Note: the PDK is modified. The flow below ran on IHP SG13G2 with a modified .lib file, in which the cells' delays, pin capacitances and power were randomly rescaled. The results are therefore not those of the original IHP SG13G2. The other PDK files (.lef, .gds, wire RC) are unchanged.

**src/rtl/uart_reg_bridge_if.sv**
```systemverilog
// uart_reg_bridge_if: UART byte streams plus single-byte register bus around the bridge.
interface uart_reg_bridge_if #(
   parameter int ADDR_W = 7
);
   logic [7:0] rx_data;
   logic rx_valid;
   logic [7:0] tx_data;
   logic tx_valid;
   logic tx_ready;
   logic [ADDR_W-1:0] reg_addr;
   logic [7:0] reg_wdata;
   logic reg_we;
   logic reg_re;
   logic [7:0] reg_rdata;
   logic overrun;
   logic timeout;
   modport master (
      output rx_data, rx_valid, tx_ready, reg_rdata,
      input tx_data, tx_valid, reg_addr, reg_wdata, reg_we, reg_re, overrun, timeout
   );
   modport slave (
      input rx_data, rx_valid, tx_ready, reg_rdata,
      output tx_data, tx_valid, reg_addr, reg_wdata, reg_we, reg_re, overrun, timeout
   );
endinterface

```
**src/rtl/uart_reg_bridge.sv**
```systemverilog
// uart_reg_bridge: decodes host command frames into single-byte register writes/reads,
// returns read data to the UART transmitter and abandons truncated write frames.
module uart_reg_bridge #(
   parameter int ADDR_W = 7,
   parameter int TIMEOUT_CYC = 100000
) (
   input logic clk,
   input logic n_reset,
   uart_reg_bridge_if.slave bus
);
   localparam int CW = $clog2(TIMEOUT_CYC);
   typedef enum logic [2:0] {IDLE, WAIT_DATA, WRITE, READ_REQ, READ_CAP, SEND} state_t;
   state_t state, nxt;
   logic [CW-1:0] cnt;
   logic tmo;
   logic busy;
   logic [ADDR_W-1:0] addr;
   logic [7:0] wdata;
   logic [7:0] tdata;
   logic ovr;
   assign busy = state inside {WRITE, READ_REQ, READ_CAP, SEND};
   // a data byte on the terminal-count cycle still completes the frame
   always_comb begin
      nxt = state;
      tmo = 1'b0;
      case (state)
         IDLE: nxt = bus.rx_valid ? (bus.rx_data[7] ? WAIT_DATA : READ_REQ) : IDLE;
         WAIT_DATA: begin
            tmo = !bus.rx_valid && cnt == CW'(TIMEOUT_CYC - 1);
            nxt = bus.rx_valid ? WRITE : (tmo ? IDLE : WAIT_DATA);
         end
         WRITE: nxt = IDLE;
         READ_REQ: nxt = READ_CAP;
         READ_CAP: nxt = SEND;
         SEND: nxt = bus.tx_ready ? IDLE : SEND;
         default: nxt = IDLE;
      endcase
   end
   always_ff @(posedge clk or negedge n_reset) begin
      if (!n_reset) begin
         state <= IDLE;
         cnt <= '0;
         addr <= '0;
         wdata <= '0;
         tdata <= '0;
         ovr <= 1'b0;
      end else begin
         state <= nxt;
         cnt <= (state == WAIT_DATA && !bus.rx_valid && !tmo) ? cnt + CW'(1) : '0;
         if (state == IDLE && bus.rx_valid) addr <= bus.rx_data[ADDR_W-1:0];
         if (state == WAIT_DATA && bus.rx_valid) wdata <= bus.rx_data;
         if (state == READ_CAP) tdata <= bus.reg_rdata;
         if (busy && bus.rx_valid) ovr <= 1'b1;
      end
   end
   assign bus.reg_addr = addr;
   assign bus.reg_wdata = wdata;
   assign bus.reg_we = state == WRITE;
   assign bus.reg_re = state == READ_REQ;
   assign bus.tx_data = tdata;
   assign bus.tx_valid = state == SEND;
   assign bus.overrun = ovr;
   assign bus.timeout = tmo;
endmodule

```
**src/flat_wrapper.sv**
```systemverilog
// flat-port wrapper written by rule: the top's interface ports become plain ports
module uart_reg_bridge_flat 
#(
   parameter int ADDR_W = 7,
   parameter int TIMEOUT_CYC = 100000
)
  (clk, n_reset, bus_rx_data, bus_rx_valid, bus_tx_ready, bus_reg_rdata, bus_tx_data, bus_tx_valid, bus_reg_addr, bus_reg_wdata, bus_reg_we, bus_reg_re, bus_overrun, bus_timeout);
  uart_reg_bridge_if #(.ADDR_W(ADDR_W)) bus_i ();
  input logic clk;
  input logic n_reset;
  input wire logic [$bits(bus_i.rx_data)-1:0] bus_rx_data;
  input wire logic [$bits(bus_i.rx_valid)-1:0] bus_rx_valid;
  input wire logic [$bits(bus_i.tx_ready)-1:0] bus_tx_ready;
  input wire logic [$bits(bus_i.reg_rdata)-1:0] bus_reg_rdata;
  output wire logic [$bits(bus_i.tx_data)-1:0] bus_tx_data;
  output wire logic [$bits(bus_i.tx_valid)-1:0] bus_tx_valid;
  output wire logic [$bits(bus_i.reg_addr)-1:0] bus_reg_addr;
  output wire logic [$bits(bus_i.reg_wdata)-1:0] bus_reg_wdata;
  output wire logic [$bits(bus_i.reg_we)-1:0] bus_reg_we;
  output wire logic [$bits(bus_i.reg_re)-1:0] bus_reg_re;
  output wire logic [$bits(bus_i.overrun)-1:0] bus_overrun;
  output wire logic [$bits(bus_i.timeout)-1:0] bus_timeout;
  assign bus_i.rx_data = bus_rx_data;
  assign bus_i.rx_valid = bus_rx_valid;
  assign bus_i.tx_ready = bus_tx_ready;
  assign bus_i.reg_rdata = bus_reg_rdata;
  assign bus_tx_data = bus_i.tx_data;
  assign bus_tx_valid = bus_i.tx_valid;
  assign bus_reg_addr = bus_i.reg_addr;
  assign bus_reg_wdata = bus_i.reg_wdata;
  assign bus_reg_we = bus_i.reg_we;
  assign bus_reg_re = bus_i.reg_re;
  assign bus_overrun = bus_i.overrun;
  assign bus_timeout = bus_i.timeout;
  uart_reg_bridge #(.ADDR_W(ADDR_W), .TIMEOUT_CYC(TIMEOUT_CYC)) u_core (.clk(clk), .n_reset(n_reset), .bus(bus_i));
endmodule
```
**config.mk**
```make
export PLATFORM = ihp-sg13g2
export DESIGN_NAME = uart_reg_bridge_flat
export DESIGN_NICKNAME = d
export VERILOG_FILES = /design/src/rtl/uart_reg_bridge_if.sv /design/src/rtl/uart_reg_bridge.sv /design/src/flat_wrapper.sv
export SDC_FILE = /design/constraint.sdc
export NUM_CORES = 1
export LEC_CHECK = 0
export ABC_AREA = 1
export BUFFER_PORTS_ARGS = -buffer_cell sg13g2_buf_1
export CAP_MARGIN = 15
export CORE_MARGIN = 20
export CORE_UTILIZATION = 50
export CTS_BUF_LIST = sg13g2_buf_16
export DETAILED_ROUTE_END_ITERATION = 6
export GPL_ROUTABILITY_DRIVEN = 0
export LIB_FILES = /design/modified/sg13g2_stdcell_typ_1p20V_25C.lib
export PLACE_DENSITY = 0.77
export SLEW_MARGIN = 10
export SYNTH_ARGS = -nofsm -noshare
export SYNTH_HDL_FRONTEND = slang
export SYNTH_SLANG_ARGS = --single-unit
```
**constraint.sdc**
```tcl
create_clock -name clk -period 1.7 [get_ports clk]
set_input_delay 0.255 -clock clk [delete_from_list [all_inputs] [get_ports clk]]
set_output_delay 0.255 -clock clk [all_outputs]
set_load 0.005 [all_outputs]
```
**ihp-sg13g2_excerpts/config.mk**
```make
# From ihp-sg13g2/config.mk (excerpt)
# A value set with ?= is a default, which the design's own settings replace.
export DONT_USE_CELLS += \
sg13g2_lgcp_1 \
sg13g2_sighold \
sg13g2_slgcp_1 \
sg13g2_dfrbp_2
export MIN_ROUTING_LAYER    ?= Metal2
export MAX_ROUTING_LAYER    ?= Metal5
```
**ihp-sg13g2_excerpts/tech.lef**
```lef
# From ihp-sg13g2/lef/sg13g2_tech.lef (excerpt)
LAYER Metal2
  TYPE ROUTING ;
  DIRECTION VERTICAL ;
  PITCH 0.48 ;
  WIDTH 0.20 ;
END Metal2
LAYER Metal3
  TYPE ROUTING ;
  DIRECTION HORIZONTAL ;
  PITCH 0.42 ;
  WIDTH 0.20 ;
END Metal3
LAYER Metal4
  TYPE ROUTING ;
  DIRECTION VERTICAL ;
  PITCH 0.48 ;
  WIDTH 0.20 ;
END Metal4
LAYER Metal5
  TYPE ROUTING ;
  DIRECTION HORIZONTAL ;
  PITCH 0.42 ;
  WIDTH 0.20 ;
END Metal5
# From ihp-sg13g2/lef/sg13g2_stdcell.lef (excerpt)
SITE CoreSite
  CLASS CORE ;
  SIZE 0.48 BY 3.78 ;
END CoreSite
```
**ihp-sg13g2_excerpts/setRC.tcl**
```tcl
# From ihp-sg13g2/setRC.tcl (excerpt)
# kohm/um and pF/um, for estimates until the routed wires are extracted.
set_layer_rc -layer Metal2 -resistance 2.53519E-03 -capacitance 1.69121E-04
set_layer_rc -layer Metal3 -resistance 1.54329E-03 -capacitance 1.82832E-04
set_layer_rc -layer Metal4 -resistance 6.31424E-04 -capacitance 1.66454E-04
set_layer_rc -layer Metal5 -resistance 6.84051E-04 -capacitance 8.57431E-05
set_wire_rc -signal -resistance 2.07259E-03 -capacitance 1.73072E-04
set_wire_rc -clock -resistance 2.48603E-03 -capacitance 1.44812E-04
```
**ihp-sg13g2_excerpts/modified/cells.lib**
```liberty
/* modified .lib: these are not the original PDK's values */
/* Excerpt of the modified library that the flow read. It holds, for a selection of cell families,
   the type with the most total area after synthesis of the first run. Some cells of the worst setup
   path after synthesis of the first run are included. Delay tables are given for some arcs of that
   path, cut to the rows and columns near its slews and loads. Further tables are examples, with
   their first few index points only. Other cells, attributes and tables are omitted. */
/* /design/modified/sg13g2_stdcell_typ_1p20V_25C.lib (modified) */
library (sg13g2_stdcell_typ_1p20V_25C) {
  delay_model : table_lookup;
  capacitive_load_unit (1,pf);
  leakage_power_unit : "1pW";
  time_unit : "1ns";
  voltage_unit : "1V";
  nom_voltage : 1.2;
  power_lut_template (POWER_7x7ds1) {
    variable_1 : input_transition_time;
    variable_2 : total_output_net_capacitance;
  }
  lu_table_template (TIMING_DELAY_7x7ds1) {
    variable_1 : input_net_transition;
    variable_2 : total_output_net_capacitance;
  }
  power_lut_template (passive_POWER_7x1ds1) {
    variable_1 : input_transition_time;
  }
  cell (sg13g2_a21oi_1) {
    area : 9.072;
    cell_leakage_power : 127.069;
    pin (Y) {
      direction : "output";
      function : "!((A1*A2)+B1)";
      timing () {
        related_pin : "A1";
        timing_sense : negative_unate;
        timing_type : combinational;
        cell_rise (TIMING_DELAY_7x7ds1) {
          index_1 ("0.0186, 0.0966, 0.174");
          index_2 ("0.001, 0.0234, 0.039");
          values ( \
            "0.0450338, 0.171555, 0.257987", \
            "0.0697419, 0.202716, 0.289554", \
            "0.0832671, 0.228914, 0.316858" \
          );
        }
      }
    }
    pin (A1) {
      direction : "input";
      capacitance : 0.00322489;
      rise_capacitance : 0.00319493;
      fall_capacitance : 0.00325485;
    }
    pin (A2) {
      direction : "input";
      capacitance : 0.00326295;
      rise_capacitance : 0.00331253;
      fall_capacitance : 0.00321338;
    }
    pin (B1) {
      direction : "input";
      capacitance : 0.00307977;
      rise_capacitance : 0.00315522;
      fall_capacitance : 0.00300434;
    }
  }
  cell (sg13g2_and3_1) {
    area : 12.7008;
    cell_leakage_power : 90.9304;
    pin (X) {
      direction : "output";
      function : "(A*B*C)";
      timing () {
        related_pin : "A";
        timing_sense : positive_unate;
        timing_type : combinational;
        cell_rise (TIMING_DELAY_7x7ds1) {
          index_1 ("0.0186, 0.0966");
          index_2 ("0.001, 0.0234, 0.039");
          values ( \
            "0.0997894, 0.183714, 0.232513", \
            "0.135087, 0.219578, 0.268697" \
          );
        }
      }
    }
    pin (A) {
      direction : "input";
      capacitance : 0.00347394;
      rise_capacitance : 0.00346418;
      fall_capacitance : 0.00348368;
    }
    pin (B) {
      direction : "input";
      capacitance : 0.00344474;
      rise_capacitance : 0.00350245;
      fall_capacitance : 0.00338704;
    }
    pin (C) {
      direction : "input";
      capacitance : 0.0034558;
      rise_capacitance : 0.00352996;
      fall_capacitance : 0.00338164;
    }
  }
  cell (sg13g2_buf_8) {
    area : 23.5872;
    cell_leakage_power : 408.687;
    pin (X) {
      direction : "output";
      function : "A";
      timing () {
        related_pin : "A";
        timing_sense : positive_unate;
        timing_type : combinational;
        cell_rise (TIMING_DELAY_7x7ds1) {
          index_1 ("0.0186, 0.0966");
          index_2 ("0.001, 0.1872, 0.312");
          values ( \
            "0.0798947, 0.184057, 0.246787", \
            "0.13396, 0.239804, 0.302321" \
          );
        }
      }
    }
    pin (A) {
      direction : "input";
      capacitance : 0.00856578;
      rise_capacitance : 0.00870885;
      fall_capacitance : 0.00842272;
    }
  }
  cell (sg13g2_dfrbpq_1) {
    area : 48.9888;
    cell_leakage_power : 592.199;
    pin (Q) {
      direction : "output";
      function : "IQ";
      timing () {
        related_pin : "CLK";
        timing_sense : non_unate;
        timing_type : rising_edge;
        cell_rise (TIMING_DELAY_7x7ds1) {
          index_1 ("0.0186, 0.0966, 0.174");
          index_2 ("0.001, 0.0234");
          values ( \
            "0.17038, 0.241496", \
            "0.211332, 0.283075", \
            "0.239312, 0.310923" \
          );
        }
      }
    }
    pin (CLK) {
      direction : "input";
      capacitance : 0.00318513;
      rise_capacitance : 0.00341475;
      fall_capacitance : 0.00291724;
      internal_power () {
        rise_power (passive_POWER_7x1ds1) {
          index_1 ("0.0186, 0.0966");
          values ( \
            "0.0184482, 0.017803" \
          );
        }
      }
    }
    pin (D) {
      direction : "input";
      capacitance : 0.00163256;
      rise_capacitance : 0.00162096;
      fall_capacitance : 0.00164418;
    }
    pin (RESET_B) {
      direction : "input";
      capacitance : 0.00584966;
      rise_capacitance : 0.00586108;
      fall_capacitance : 0.00584014;
    }
    ff (IQ,IQN) {
      clear : "RESET_B'";
      clocked_on : "CLK";
      next_state : "D";
    }
  }
  cell (sg13g2_inv_1) {
    area : 5.4432;
    cell_leakage_power : 50.4026;
    pin (Y) {
      direction : "output";
      function : "!(A)";
      timing () {
        related_pin : "A";
        timing_sense : negative_unate;
        timing_type : combinational;
        cell_rise (TIMING_DELAY_7x7ds1) {
          index_1 ("0.0186, 0.0966");
          index_2 ("0.001, 0.0234");
          values ( \
            "0.0191252, 0.0789541", \
            "0.0370451, 0.118462" \
          );
        }
      }
      internal_power () {
        related_pin : "A";
        rise_power (POWER_7x7ds1) {
          index_1 ("0.0186, 0.0966, 0.174");
          index_2 ("0.001, 0.0234");
          values ( \
            "0.00215609, 0.00277259", \
            "0.00215545, 0.00242941", \
            "0.00241599, 0.00235031" \
          );
        }
      }
    }
    pin (A) {
      direction : "input";
      capacitance : 0.00298215;
      rise_capacitance : 0.00303597;
      fall_capacitance : 0.00292834;
    }
  }
  cell (sg13g2_mux2_1) {
    area : 18.144;
    cell_leakage_power : 174.901;
    pin (X) {
      direction : "output";
      function : "(!S*A0)+(S*A1)";
      timing () {
        related_pin : "A0";
        timing_sense : positive_unate;
        timing_type : combinational;
        cell_rise (TIMING_DELAY_7x7ds1) {
          index_1 ("0.0186, 0.0966, 0.174");
          index_2 ("0.001, 0.0234");
          values ( \
            "0.0730967, 0.138437", \
            "0.105955, 0.171603", \
            "0.128315, 0.194789" \
          );
        }
      }
    }
    pin (A0) {
      direction : "input";
      capacitance : 0.0025303;
      rise_capacitance : 0.00256894;
      fall_capacitance : 0.00249165;
    }
    pin (A1) {
      direction : "input";
      capacitance : 0.002625;
      rise_capacitance : 0.00266348;
      fall_capacitance : 0.00258651;
    }
    pin (S) {
      direction : "input";
      capacitance : 0.00459578;
      rise_capacitance : 0.0046379;
      fall_capacitance : 0.00455367;
    }
  }
  cell (sg13g2_nand2_1) {
    area : 7.2576;
    cell_leakage_power : 63.3716;
    pin (Y) {
      direction : "output";
      function : "!(A*B)";
      internal_power () {
        related_pin : "B";
        rise_power (POWER_7x7ds1) {
          index_1 ("0.0186, 0.0966");
          index_2 ("0.001, 0.0234, 0.039");
          values ( \
            "0.00345267, 0.00371381, 0.00367013", \
            "0.00318265, 0.00347287, 0.00348206" \
          );
        }
      }
    }
    pin (A) {
      direction : "input";
      capacitance : 0.00314566;
      rise_capacitance : 0.00319113;
      fall_capacitance : 0.0031002;
    }
    pin (B) {
      direction : "input";
      capacitance : 0.00324615;
      rise_capacitance : 0.00337467;
      fall_capacitance : 0.00311762;
    }
  }
  cell (sg13g2_nand2_2) {
    area : 10.8864;
    pin (Y) {
      direction : "output";
      function : "!(A*B)";
      timing () {
        related_pin : "A";
        timing_sense : negative_unate;
        timing_type : combinational;
        cell_fall (TIMING_DELAY_7x7ds1) {
          index_1 ("0.0186, 0.0966, 0.174");
          index_2 ("0.001, 0.0468");
          values ( \
            "0.0249831, 0.115638", \
            "0.0437978, 0.152897", \
            "0.0544135, 0.185259" \
          );
        }
      }
    }
    pin (A) {
      direction : "input";
      capacitance : 0.00609487;
      rise_capacitance : 0.0061958;
      fall_capacitance : 0.00599394;
    }
    pin (B) {
      direction : "input";
      capacitance : 0.00622731;
      rise_capacitance : 0.00648802;
      fall_capacitance : 0.00596661;
    }
  }
  cell (sg13g2_nand3_1) {
    area : 9.072;
    pin (Y) {
      direction : "output";
      function : "!(A*B*C)";
      timing () {
        related_pin : "B";
        timing_sense : negative_unate;
        timing_type : combinational;
        cell_fall (TIMING_DELAY_7x7ds1) {
          index_1 ("0.0186, 0.0966, 0.174");
          index_2 ("0.001, 0.0234");
          values ( \
            "0.0479833, 0.169779", \
            "0.0713708, 0.200759", \
            "0.0867932, 0.22915" \
          );
        }
      }
    }
    pin (A) {
      direction : "input";
      capacitance : 0.00313895;
      rise_capacitance : 0.00317816;
      fall_capacitance : 0.00309974;
    }
    pin (B) {
      direction : "input";
      capacitance : 0.00328034;
      rise_capacitance : 0.00339525;
      fall_capacitance : 0.00316544;
    }
    pin (C) {
      direction : "input";
      capacitance : 0.0032473;
      rise_capacitance : 0.00337927;
      fall_capacitance : 0.00311532;
    }
  }
  cell (sg13g2_nor2_1) {
    area : 7.2576;
    cell_leakage_power : 60.5342;
    pin (Y) {
      direction : "output";
      function : "!(A+B)";
    }
    pin (A) {
      direction : "input";
      capacitance : 0.00310149;
      rise_capacitance : 0.00307242;
      fall_capacitance : 0.00313056;
    }
    pin (B) {
      direction : "input";
      capacitance : 0.00297744;
      rise_capacitance : 0.00305263;
      fall_capacitance : 0.00290225;
    }
  }
  cell (sg13g2_nor2_2) {
    area : 10.8864;
    pin (Y) {
      direction : "output";
      function : "!(A+B)";
      timing () {
        related_pin : "B";
        timing_sense : negative_unate;
        timing_type : combinational;
        cell_rise (TIMING_DELAY_7x7ds1) {
          index_1 ("0.0966, 0.174");
          index_2 ("0.001, 0.0234, 0.039");
          values ( \
            "0.0598385, 0.154561, 0.208713", \
            "0.0720894, 0.187471, 0.246413" \
          );
        }
      }
    }
    pin (A) {
      direction : "input";
      capacitance : 0.00591939;
      rise_capacitance : 0.00587275;
      fall_capacitance : 0.00596602;
    }
    pin (B) {
      direction : "input";
      capacitance : 0.00571641;
      rise_capacitance : 0.00586614;
      fall_capacitance : 0.00556666;
    }
  }
  cell (sg13g2_nor2b_2) {
    area : 12.7008;
    pin (Y) {
      direction : "output";
      function : "!(A+!B_N)";
      timing () {
        related_pin : "A";
        timing_sense : negative_unate;
        timing_type : combinational;
        cell_rise (TIMING_DELAY_7x7ds1) {
          index_1 ("0.0186, 0.0966");
          index_2 ("0.001, 0.0468");
          values ( \
            "0.0356374, 0.193625", \
            "0.0595141, 0.234602" \
          );
        }
      }
    }
    pin (A) {
      direction : "input";
      capacitance : 0.00578508;
      rise_capacitance : 0.00594454;
      fall_capacitance : 0.00562564;
    }
    pin (B_N) {
      direction : "input";
      capacitance : 0.00273408;
      rise_capacitance : 0.00277952;
      fall_capacitance : 0.00268864;
    }
  }
  cell (sg13g2_o21ai_1) {
    area : 9.072;
    cell_leakage_power : 78.5168;
    pin (Y) {
      direction : "output";
      function : "!((A1+A2)*B1)";
      timing () {
        related_pin : "A1";
        timing_sense : negative_unate;
        timing_type : combinational;
        cell_rise (TIMING_DELAY_7x7ds1) {
          index_1 ("0.0186, 0.0966");
          index_2 ("0.001, 0.0234");
          values ( \
            "0.0848887, 0.284006", \
            "0.121092, 0.325161" \
          );
        }
      }
    }
    pin (A1) {
      direction : "input";
      capacitance : 0.00343898;
      rise_capacitance : 0.00353346;
      fall_capacitance : 0.0033445;
    }
    pin (A2) {
      direction : "input";
      capacitance : 0.00340741;
      rise_capacitance : 0.00359809;
      fall_capacitance : 0.00321673;
    }
    pin (B1) {
      direction : "input";
      capacitance : 0.00327382;
      rise_capacitance : 0.00336561;
      fall_capacitance : 0.00318203;
    }
  }
  cell (sg13g2_or2_1) {
    area : 9.072;
    cell_leakage_power : 86.1713;
    pin (X) {
      direction : "output";
      function : "(A+B)";
      timing () {
        related_pin : "A";
        timing_sense : positive_unate;
        timing_type : combinational;
        cell_rise (TIMING_DELAY_7x7ds1) {
          index_1 ("0.0186, 0.0966, 0.174");
          index_2 ("0.001, 0.0234, 0.039");
          values ( \
            "0.0907504, 0.196969, 0.266896", \
            "0.150584, 0.257645, 0.327658", \
            "0.18917, 0.297631, 0.367577" \
          );
        }
      }
    }
    pin (A) {
      direction : "input";
      capacitance : 0.00343156;
      rise_capacitance : 0.00341843;
      fall_capacitance : 0.00344468;
    }
    pin (B) {
      direction : "input";
      capacitance : 0.003193;
      rise_capacitance : 0.00326505;
      fall_capacitance : 0.00312093;
    }
  }
}
```
Results with the modified .lib:
The excerpt's cells in the synthesized netlist of the first run
Cells by type: dfrbpq_1 (number 44, total area 2155.5 um2); nand2_1 (number 30, total area 217.7 um2); inv_1 (number 36, total area 196.0 um2); o21ai_1 (number 21, total area 190.5 um2); mux2_1 (number 9, total area 163.3 um2); nand3_1 (number 9, total area 81.6 um2); nor2_1 (number 10, total area 72.6 um2); a21oi_1 (number 5, total area 45.4 um2); and3_1 (number 2, total area 25.4 um2); buf_8 (number 1, total area 23.6 um2); nand2_2 (number 2, total area 21.8 um2); nor2_2 (number 2, total area 21.8 um2); nor2b_2 (number 1, total area 12.7 um2); or2_1 (number 1, total area 9.1 um2); other types (9) (number 24, total area 243.1 um2); total (number 197, total area 3480.0 um2).

Cell delays on the worst setup path before layout of the first run
No wires, ideal clock.

Kind: register to register. Clock arrival at the launching flip-flop: 0.0000 ns.

Arc by arc: dfrbpq_1 (pins CLK -> Q, transitions rise -> rise, slew at the input 0.0000 ns, fanout 3, output load 0.0098 pF, cell delay 0.1885 ns); nand3_1 (pins B -> Y, transitions rise -> fall, slew at the input 0.0555 ns, fanout 4, output load 0.0147 pF, cell delay 0.1356 ns); nor3_2 (pins C -> Y, transitions fall -> rise, slew at the input 0.1306 ns, fanout 3, output load 0.0096 pF, cell delay 0.1359 ns); nand4_1 (pins A -> Y, transitions rise -> fall, slew at the input 0.1289 ns, fanout 3, output load 0.0120 pF, cell delay 0.1665 ns); nor2_2 (pins B -> Y, transitions fall -> rise, slew at the input 0.1581 ns, fanout 5, output load 0.0160 pF, cell delay 0.1440 ns); nand4_1 (pins A -> Y, transitions rise -> fall, slew at the input 0.1218 ns, fanout 2, output load 0.0087 pF, cell delay 0.1392 ns); nor2_2 (pins B -> Y, transitions fall -> rise, slew at the input 0.1282 ns, fanout 4, output load 0.0160 pF, cell delay 0.1340 ns); nand2_2 (pins A -> Y, transitions rise -> fall, slew at the input 0.1152 ns, fanout 2, output load 0.0083 pF, cell delay 0.0646 ns); nand2b_2 (pins B -> Y, transitions fall -> rise, slew at the input 0.0481 ns, fanout 1, output load 0.0062 pF, cell delay 0.0322 ns); nand2_2 (pins A -> Y, transitions rise -> fall, slew at the input 0.0290 ns, fanout 1, output load 0.0056 pF, cell delay 0.0369 ns); nor2b_2 (pins A -> Y, transitions fall -> rise, slew at the input 0.0289 ns, fanout 1, output load 0.0016 pF, cell delay 0.0410 ns).

Arrival: 1.2184 ns. Required time: 1.5699 ns. Slack: 0.3515 ns.

Results with the modified .lib:
==> results of run 1 <==
through the flow:
step	hold WS (ns)	util	TNS [ns]	worst slack [ns]	total power, uW
4_1_cts	0.205	0.655	0	0.133	5310
2_1_floorplan	0.284	-	0	0.351	3560
5_1_grt	0.197	0.662	-0.0381	-0.0381	5430
3_3_place_gp	0.284	0.590	0	0.224	3850
3_5_place_dp	0.291	0.590	0	0.152	3880
6_report	0.219	0.662	0	0.110	5270
final cells by class:
type	count	area, um2
multi-input cells	113	1080
repair buffers	65	497
clock buffers	9	408
inverters	36	196
fillers	312	2230
flip-flops and latches	44	2160
clock inverters	4	21.8
cell families after synthesis:
group | Yosys count | share of synthesized area
mux | 9 | 0.0469
simple gates | 77 | 0.193
buf+inv | 40 | 0.0693
compound gates | 27 | 0.0714
flops | 44 | 0.619
worst max-delay path: stages, from the launching register on:
cell,delay [ns]
sg13g2_dfrbpq_2,0.21
sg13g2_nand3_1,0.14
sg13g2_nor3_2,0.17
sg13g2_nand4_1,0.21
sg13g2_nor2_2,0.17
sg13g2_nand4_1,0.17
sg13g2_nor2_2,0.16
sg13g2_nand4_1,0.13
sg13g2_a21oi_1,0.09
repair_timing:
action,in CTS,in global routing
setup buffers,0,6
setup endpoints to repair,0,2
hold buffers,0,0
resized for setup,0,2
registers in the layout, summed over array words and instances (netlist names):
| signal | cells |
|---|---|
| u_core.cnt | 17 |
| u_core.bus.reg_wdata | 8 |
| u_core.bus.tx_data | 8 |
| u_core.bus.reg_addr | 7 |
| u_core.state | 3 |
| u_core.bus.overrun | 1 |
power by group:
group	internal (uW)	switching, uW
Sequential	3040	99.0
Combinational	384	314
Clock	1100	332
Total	4530	746
per-layer routing:
layer / vias to the layer above / global-route usage / wire length, um / share of wire
Metal4: 0 / 0 / 121 / 0.020
Metal2: 623 / 0.143 / 3220 / 0.54
Metal3: 31 / 0.0876 / 2580 / 0.44
Metal1: 818 / - / - / -
Metal5: - / 0 / 0 / 0
placed cells by master (no fill, tap or decap):
cell type	Yosys	routed
sg13g2_dfrbpq_2	0	2
sg13g2_nand3_1	9	9
sg13g2_inv_1	36	40
sg13g2_nand2b_2	1	1
sg13g2_buf_8	1	1
sg13g2_buf_16	0	9
sg13g2_o21ai_1	21	21
sg13g2_a21oi_1	5	5
sg13g2_mux2_1	9	9
sg13g2_nor2b_1	4	4
sg13g2_buf_1	3	59
sg13g2_nor3_1	3	3
sg13g2_and3_1	2	2
sg13g2_a21o_1	1	1
sg13g2_nor4_1	1	1
sg13g2_nand2_2	2	2
sg13g2_buf_2	0	5
sg13g2_nor2b_2	1	1
sg13g2_dfrbpq_1	44	42
sg13g2_nor2_1	10	10
sg13g2_nor3_2	1	1
sg13g2_nand2_1	30	30
sg13g2_nor2_2	2	2
sg13g2_nand2b_1	3	3
sg13g2_nand4_1	7	7
sg13g2_or2_1	1	1
path summary, 6_finish.rpt:
check | start | to | slack (ns) | depth (start not counted)
max in group asynchronous | n_reset | u_core.bus.tx_data[3] | 0.81 | 3
min in group asynchronous | n_reset | u_core.bus.reg_addr[1] | 0.43 | 2
worst min-delay path | bus_reg_rdata[7] | u_core.bus.tx_data[7] | 0.22 | 2
worst min register to register | u_core.bus.overrun | u_core.bus.overrun | 0.29 | 1
worst max register to register | u_core.cnt[0] | u_core.cnt[16] | 0.11 | 8
worst max-delay path | u_core.cnt[0] | u_core.cnt[16] | 0.11 | 8
==> flow_summary.json, run 1 <==
{
  "status": "finished clean",
  "worst_skew_pair.late_latency_ns": 0.24,
  "synthesis_warning_total": 1,
  "global_route_wire_length_before_repair_mm": 9.36,
  "drtIter0Drc": 133,
  "htree_num_levels": 3,
  "crit_type": "reg2reg",
  "fin_crit_ns": 1.59,
  "grt_start_max_net_pins": 9,
  "number_of_maximum_capacitance_violations": 0,
  "timing.max_slew.rel_slack": 0.866,
  "netlist_instances": 197,
  "synth.top_cells.by_count": "sg13g2_dfrbpq_1, sg13g2_inv_1, sg13g2_nand2_1",
  "drv_fanout": 0,
  "fin_cells": 271,
  "design.final.nets": 289,
  "postSynth.topFlopCell": "sg13g2_dfrbpq_1",
  "vdd.ir_drop.worst_v": 0.0108,
  "worst_slew_pin_slew_ns": 0.337,
  "fmaxAchievable_mhz": 629,
  "totalWireLength_mm": 5.92,
  "placedCellCount": 252,
  "synth.distinct_cells": 23,
  "post-synth-top-area-fraction": 0.619,
  "drt_pass1_iterations": 4,
  "number_of_antenna_violations_at_the_first_check_in_global_routing": 0,
  "synth.yosys.seq_area_share": 0.619,
  "port_buffers": 47,
  "cell_row_count": 21,
  "netlist_top_cells_area": "sg13g2_dfrbpq_1, sg13g2_nand2_1, sg13g2_inv_1",
  "insertedDiodeCount": 0,
  "synth_fp_nets": 217,
  "critPathArrivalTime_ns": 1.70,
  "min-delay-path-class": "in2reg",
  "power_density_nw_per_um2": 1210,
  "cts_inserted_buffers": 9,
  "grt_overflow_total": 0,
  "cts_tree": "built",
  "skew_ns": 0.00221,
  "vias": 1472,
  "dp.final_hpwl_mm": 4.56,
  "drt-vias-per-instance": 5.43,
  "finalHoldViolCount": 0,
  "floorplan.io_pins": 48,
  "maxSlewViolCount": 0,
  "synth.largest_area_cell": "sg13g2_dfrbpq_1",
  "floorplan.die.width_um": 123,
  "initial_cell_density_of_the_core": 0.528,
  "die_h_um": 123,
  "synthMostInstantiatedCell": "sg13g2_dfrbpq_1",
  "finalSetupViolations": 0,
  "final_layout_size_suffix_gt1_frac": 0.0886,
  "post_synth.cell_area_avg_um2": 17.7,
  "route.detailed.wl_per_inst_um": 21.8,
  "post_dp_cell_area_um2": 3890,
  "grt.total_usage": 0.0560,
  "floorplan.die_area_um2": 15200,
  "first_global_vias": 1502,
  "postSynthRegisterBits": 44,
  "cts_root_buffer": "sg13g2_buf_16",
  "final_min_period_over_clock_period": 0.935,
  "power_leakage_uw": 0.161,
  "flow.area_growth_from_synthesis_pct": 25.4,
  "worstSetupStartpointType": "register",
  "worstPathRequired_ns": 1.81,
  "drt_drc_violations_left": 0,
  "critical_path_peak_fanout": 5,
  "design.core.area_um2": 6590,
  "cts.reportedPaths.clkPinSlew_ns": 0.03,
  "tapcell.inserted": 0,
  "post_synth_instance_area_um2": 3480,
  "postLayoutCellArea_um2": 4370,
  "clock_path_buffers": 2,
  "route.antenna.remaining_nets": 0,
  "clkSinkCount": 44,
  "setup.worst_path.end_class": "register"
}
No activity file was read; power rests on OpenSTA's default activity.
==> run 2, diff against run 1 <==
--- a/config.mk
+++ b/config.mk
@@ -15,6 +15,7 @@
 export GPL_ROUTABILITY_DRIVEN = 0
 export LIB_FILES = /design/modified/sg13g2_stdcell_typ_1p20V_25C.lib
 export PLACE_DENSITY = 0.77
+export RECOVER_POWER = 25
 export SLEW_MARGIN = 10
 export SYNTH_ARGS = -nofsm -noshare
 export SYNTH_HDL_FRONTEND = slang
Results with the modified .lib:
==> run 2 against run 1 <==
Power hardly changed. Clock skew hardly changed. Setup slack hardly changed. Core utilization is 0.11 points lower. Cell area is 0.17% lower.
==> flow_summary.json, run 2 (synthesized netlist as in run 1, its figures left out) <==
{
  "wirelength_metal2_mm": 3.22,
  "port_buffers": 47,
  "skew_ns": 0.00207,
  "vdd.ir_drop.worst_v": 0.00959,
  "worstSetupStartpointType": "register",
  "cts-hold-fix-buffers": 0,
  "fin_cells": 271,
  "dp.final_hpwl_mm": 4.56,
  "cts_root_buffer": "sg13g2_buf_16",
  "initial_cell_density_of_the_core": 0.528,
  "reg2regPathDepth": 8,
  "wl_metal4_um": 118,
  "drv_fanout": 0,
  "floorplan.die_area_um2": 15200,
  "post_dp_cell_area_um2": 3890,
  "crit_type": "reg2reg",
  "die_h_um": 123,
  "power_leakage_uw": 0.161,
  "grt.total_usage": 0.0560,
  "min-delay-path-class": "in2reg",
  "critPathArrivalTime_ns": 1.70,
  "insertedDiodeCount": 0,
  "grt_start_max_net_pins": 9,
  "layout_common_cells": "sg13g2_buf_1, sg13g2_dfrbpq_1, sg13g2_inv_1, sg13g2_nand2_1, sg13g2_o21ai_1",
  "clkSinkCount": 44,
  "finalHoldViolCount": 0,
  "drt-vias-per-instance": 5.44,
  "worstPathRequired_ns": 1.81,
  "regToRegStartpoint": "u_core.cnt[0]",
  "setup.worst_path.end_class": "register",
  "finalSetupViolations": 0,
  "flow.area_growth_from_synthesis_pct": 25.2,
  "timing.critical_path.to": "u_core.cnt[16]",
  "top_register_by_number_of_flip_flops": "u_core.cnt",
  "r2r_setup_slack_ns": 0.11,
  "floorplan.io_pins": 48,
  "cts.reportedPaths.clkPinSlew_ns": 0.03,
  "finalHoldWorstSlack_ns": 0.219,
  "fin_crit_ns": 1.59,
  "final_layout_size_suffix_gt1_frac": 0.0738,
  "totalWireLength_mm": 5.92,
  "status": "finished clean",
  "htree_num_levels": 3,
  "number_of_maximum_capacitance_violations": 0,
  "wl_metal3_mm": 2.58,
  "regToRegEndpoint": "u_core.cnt[16]",
  "timing.max_slew.rel_slack": 0.864,
  "cts_inserted_buffers": 9,
  "worstSetupStartpoint": "u_core.cnt[0]",
  "maxSlewViolCount": 0,
  "route.detailed.wl_per_inst_um": 21.8,
  "worst_slew_pin_slew_ns": 0.341,
  "number_of_antenna_violations_at_the_first_check_in_global_routing": 0,
  "final_min_period_over_clock_period": 0.936,
  "drt_drc_violations_left": 0,
  "drtIter0Drc": 133,
  "clock_path_buffers": 2,
  "postLayoutCellArea_um2": 4360,
  "setup_total_negative_slack_ns": 0,
  "vias": 1474,
  "design.final.nets": 289,
  "cell_row_count": 21,
  "grt_overflow_total": 0,
  "placedCellCount": 252,
  "most_common_cell_after_layout_fill_and_taps_aside": "sg13g2_buf_1",
  "cts_tree": "built",
  "power_density_nw_per_um2": 1210,
  "route.antenna.remaining_nets": 0,
  "tapcell.inserted": 0,
  "global_route_wire_length_before_repair_mm": 9.36,
  "fmaxAchievable_mhz": 629,
  "largest_register_ffs": 17,
  "critical_path_peak_fanout": 5,
  "drt_pass1_iterations": 4,
  "floorplan.die.width_um": 123,
  "worst_skew_pair.late_latency_ns": 0.24,
  "first_global_vias": 1502,
  "layout.core_utilization": 0.661,
  "design.core.area_um2": 6590
}
==> run 2: cell count changes in the layout (fill, tap and decap cells not counted) <==
cell	change
sg13g2_buf_1	+4
sg13g2_buf_2	-4
==> run 2: worst max-delay path: stages, from the launching register on <==
cell             delay, ns
sg13g2_dfrbpq_2       0.21
sg13g2_nand3_1        0.14
sg13g2_nor3_2         0.17
sg13g2_nand4_1        0.21
sg13g2_nor2_2         0.17
sg13g2_nand4_1        0.17
sg13g2_nor2_2         0.16
sg13g2_nand4_1        0.13
sg13g2_a21oi_1        0.09
==> run 2: repair_timing <==
item,CTS,global route
endpoints found under the setup margin,0,2
gates resized for setup,0,2
setup buffers,0,6
==> run 2: metal layers <==
layer	GRT usage	share of wire
Metal5	0	0
Metal3	0.0876	0.44
Metal4	0	0.020
Metal2	0.143	0.54
==> run 2: cell type report <==
cell class                      instances  area (um2)
Inverter                               36         196
Fill cell                             314        2230
Clock inverter                          4        21.8
Sequential cell                        44        2160
Timing Repair Buffer                   65         490
Multi-Input combinational cell        113        1080
Clock buffer                            9         408
==> run 2: worst min path at each step <==
stage,to,slack (ns),start,cells after the start
2_1_floorplan,u_core.bus.overrun,0.28,u_core.bus.overrun,1
3_3_place_gp,u_core.bus.overrun,0.28,u_core.bus.overrun,1
3_5_place_dp,u_core.bus.overrun,0.29,u_core.bus.overrun,1
4_1_cts,u_core.bus.tx_data[7],0.20,bus_reg_rdata[7],2
5_1_grt,u_core.bus.tx_data[7],0.20,bus_reg_rdata[7],2
6_report,u_core.bus.tx_data[7],0.22,bus_reg_rdata[7],2
==> run 2: per-stage QoR <==
| step | setup WS (ns) | power, uW |
|---|---|---|
| after floorplan | 0.351 | 3560 |
| after global placement | 0.224 | 3850 |
| after detailed placement | 0.152 | 3880 |
| after CTS | 0.133 | 5310 |
| after global routing | -0.0381 | 5430 |
| final | 0.110 | 5270 |
==> run 2: power breakdown <==
group / internal [uW] / total (uW) / switching (uW)
combinational: 382 / 697 / 315
clock: 1100 / 1440 / 332
sequential: 3040 / 3140 / 99.2
==> run 3, diff against run 2 <==
--- a/config.mk
+++ b/config.mk
@@ -7,7 +7,7 @@
 export LEC_CHECK = 0
 export ABC_AREA = 1
 export BUFFER_PORTS_ARGS = -buffer_cell sg13g2_buf_1
-export CAP_MARGIN = 15
+export CAP_MARGIN = 20
 export CORE_MARGIN = 20
 export CORE_UTILIZATION = 50
 export CTS_BUF_LIST = sg13g2_buf_16
==> constraint.sdc (replaced) <==
create_clock -name clk -period 1.7 [get_ports clk]
set_input_delay 0.085 -clock clk [delete_from_list [all_inputs] [get_ports clk]]
set_output_delay 0.085 -clock clk [all_outputs]
set_load 0.005 [all_outputs]
Results with the modified .lib:
==> run 3 against run 2 <==
Non-clock buffer count fell by 1. Die area did not move. Register-to-register slack got worse by 0.03 ns. Combinational power barely moved. Hold slack got worse by 0.17 ns. Sequential share of layout area barely moved. Power barely moved. Critical path depth did not move. Maximum frequency fell by 1.8%. Global-route usage barely moved. Final cell count fell by 0.37%. Critical endpoint is now u_core.cnt[15]. Largest cell class unchanged. Largest power group unchanged. Highest routed layer unchanged.
==> flow_summary.json, run 3 (synthesized netlist as in run 1, its figures left out) <==
{
  "layout_common_cells": "sg13g2_buf_1, sg13g2_dfrbpq_1, sg13g2_inv_1, sg13g2_nand2_1, sg13g2_o21ai_1",
  "max_stage_delay_ns": 0.21,
  "drv_fanout": 0,
  "worst_path_max_delay_cell": "sg13g2_dfrbpq_1",
  "setup_total_negative_slack_ns": 0,
  "setup.worst_path.end_class": "register",
  "route.detailed.wl_per_inst_um": 21.8,
  "power_leakage_uw": 0.160,
  "drt_pass1_iterations": 4,
  "grt_start_max_net_pins": 9,
  "min-delay-path-class": "in2reg",
  "drt-vias-per-instance": 5.43,
  "fin_crit_ns": 1.62,
  "global_route_wire_length_before_repair_mm": 9.22,
  "cts.repair.resized": 0,
  "multi_input_comb_area_um2": 1080,
  "design.final.nets": 288,
  "floorplan.io_pins": 48,
  "number_of_maximum_capacitance_violations": 0,
  "htree_num_levels": 3,
  "finalSetupViolations": 0,
  "skew_ns": 0.00140,
  "first_global_vias": 1536,
  "insertedDiodeCount": 0,
  "drt_drc_violations_left": 0,
  "status": "finished clean",
  "top_register_by_number_of_flip_flops": "u_core.cnt",
  "n_fill_cell": 327,
  "worst_slew_pin_slew_ns": 0.365,
  "die_h_um": 123,
  "tapcell.inserted": 0,
  "maxSlewViolCount": 0,
  "cts_inserted_buffers": 9,
  "grt_overflow_total": 0,
  "power_density_nw_per_um2": 1210,
  "floorplan.die.width_um": 123,
  "timing.max_slew.rel_slack": 0.854,
  "vias": 1467,
  "largest_register_ffs": 17,
  "initial_cell_density_of_the_core": 0.528,
  "clock_path_buffers": 2,
  "design.core.area_um2": 6590,
  "cpLargestDelayFamily": "simple AND/OR/NAND/NOR gates",
  "crit_type": "reg2reg",
  "finalHoldViolCount": 0,
  "cell_row_count": 21,
  "floorplan.die_area_um2": 15200,
  "register_area_um2": 2160,
  "preCtsSetupSlack_ns": 0.120,
  "grt.total_usage": 0.0557,
  "worstPathRequired_ns": 1.82,
  "clkSinkCount": 44,
  "drtIter0Drc": 90,
  "final_min_period_over_clock_period": 0.953,
  "worst_skew_pair.late_latency_ns": 0.24,
  "vdd.ir_drop.worst_v": 0.0153,
  "most_common_cell_after_layout_fill_and_taps_aside": "sg13g2_buf_1",
  "flow.area_growth_from_synthesis_pct": 25.0,
  "cts_tree": "built",
  "dp.final_hpwl_mm": 4.52,
  "critical_path.cell_chain": "nand3_1 -> nor2b_1 -> nand4_1 -> nor2b_1 -> nand4_1 -> nor2b_1 -> nand4_1 -> nor2b_2",
  "cts_root_buffer": "sg13g2_buf_16",
  "port_buffers": 47,
  "critical_path_peak_fanout": 4,
  "finalWorstSetupSlack_ns": 0.0807,
  "final_layout_size_suffix_gt1_frac": 0.0704,
  "worstSetupStartpointType": "register",
  "critPathArrivalTime_ns": 1.74,
  "totalWireLength_mm": 5.88,
  "cts.reportedPaths.clkPinSlew_ns": 0.03,
  "fmaxAchievable_mhz": 618,
  "number_of_antenna_violations_at_the_first_check_in_global_routing": 0,
  "route.antenna.remaining_nets": 0,
  "critical_path.n_buffers_inverters": 0
}
-- run 3: cell types whose count changed in the layout (fill, tap and decap cells not counted) --
cell	previous run	this run
sg13g2_buf_2	1	2
sg13g2_dfrbpq_2	2	0
sg13g2_buf_1	63	61
sg13g2_dfrbpq_1	42	44
-- run 3: final cells by class --
| cell class | instances | share of cell area |
|---|---|---|
| Inverter | 36 | 0.0451 |
| Clock inverter | 4 | 0.00501 |
| Timing Repair Buffer | 64 | 0.111 |
| Multi-Input combinational cell | 113 | 0.249 |
| Clock buffer | 9 | 0.0939 |
| Sequential cell | 44 | 0.496 |
-- run 3: power by group --
group	switching, uW	internal, uW
Sequential	101	3040
Clock	337	1110
Combinational	313	383
Total	751	4520
-- run 3: path summary, 6_finish.rpt --
kind | start | end | slack (ns) | depth (start not counted)
max reg2reg | u_core.cnt[1] | u_core.cnt[15] | 0.08 | 8
max | u_core.cnt[1] | u_core.cnt[15] | 0.08 | 8
min | bus_reg_rdata[5] | u_core.bus.tx_data[5] | 0.05 | 2
min in group asynchronous | n_reset | u_core.state[0] | 0.21 | 1
min reg2reg | u_core.bus.overrun | u_core.bus.overrun | 0.29 | 1
max in group asynchronous | n_reset | u_core.cnt[7] | 0.74 | 3
-- run 3: per-layer routing --
| layer | share of wire | vias up | GRT usage | routed length, um |
|---|---|---|---|---|
| Metal1 | - | 812 | - | - |
| Metal2 | 0.54 | 642 | 0.141 | 3200 |
| Metal3 | 0.44 | 13 | 0.0880 | 2600 |
| Metal4 | 0.014 | 0 | 0 | 82 |
| Metal5 | 0 | - | 0 | 0 |
-- run 3: stage by stage --
step	instances	hold slack [ns]	util	power [uW]	instance area, um2
2_1_floorplan	197	0.187	-	3560	3480
3_3_place_gp	252	0.284	0.592	3850	3900
3_5_place_dp	252	0.292	0.592	3880	3900
4_1_cts	265	0.0388	0.657	5310	4330
5_1_grt	270	0.0379	0.660	5440	4350
6_report	270	0.0490	0.660	5280	4350
-- run 3: what timing repair did --
action,CTS,global route
setup buffers,0,5
setup endpoints to repair,0,3
hold buffers,0,0
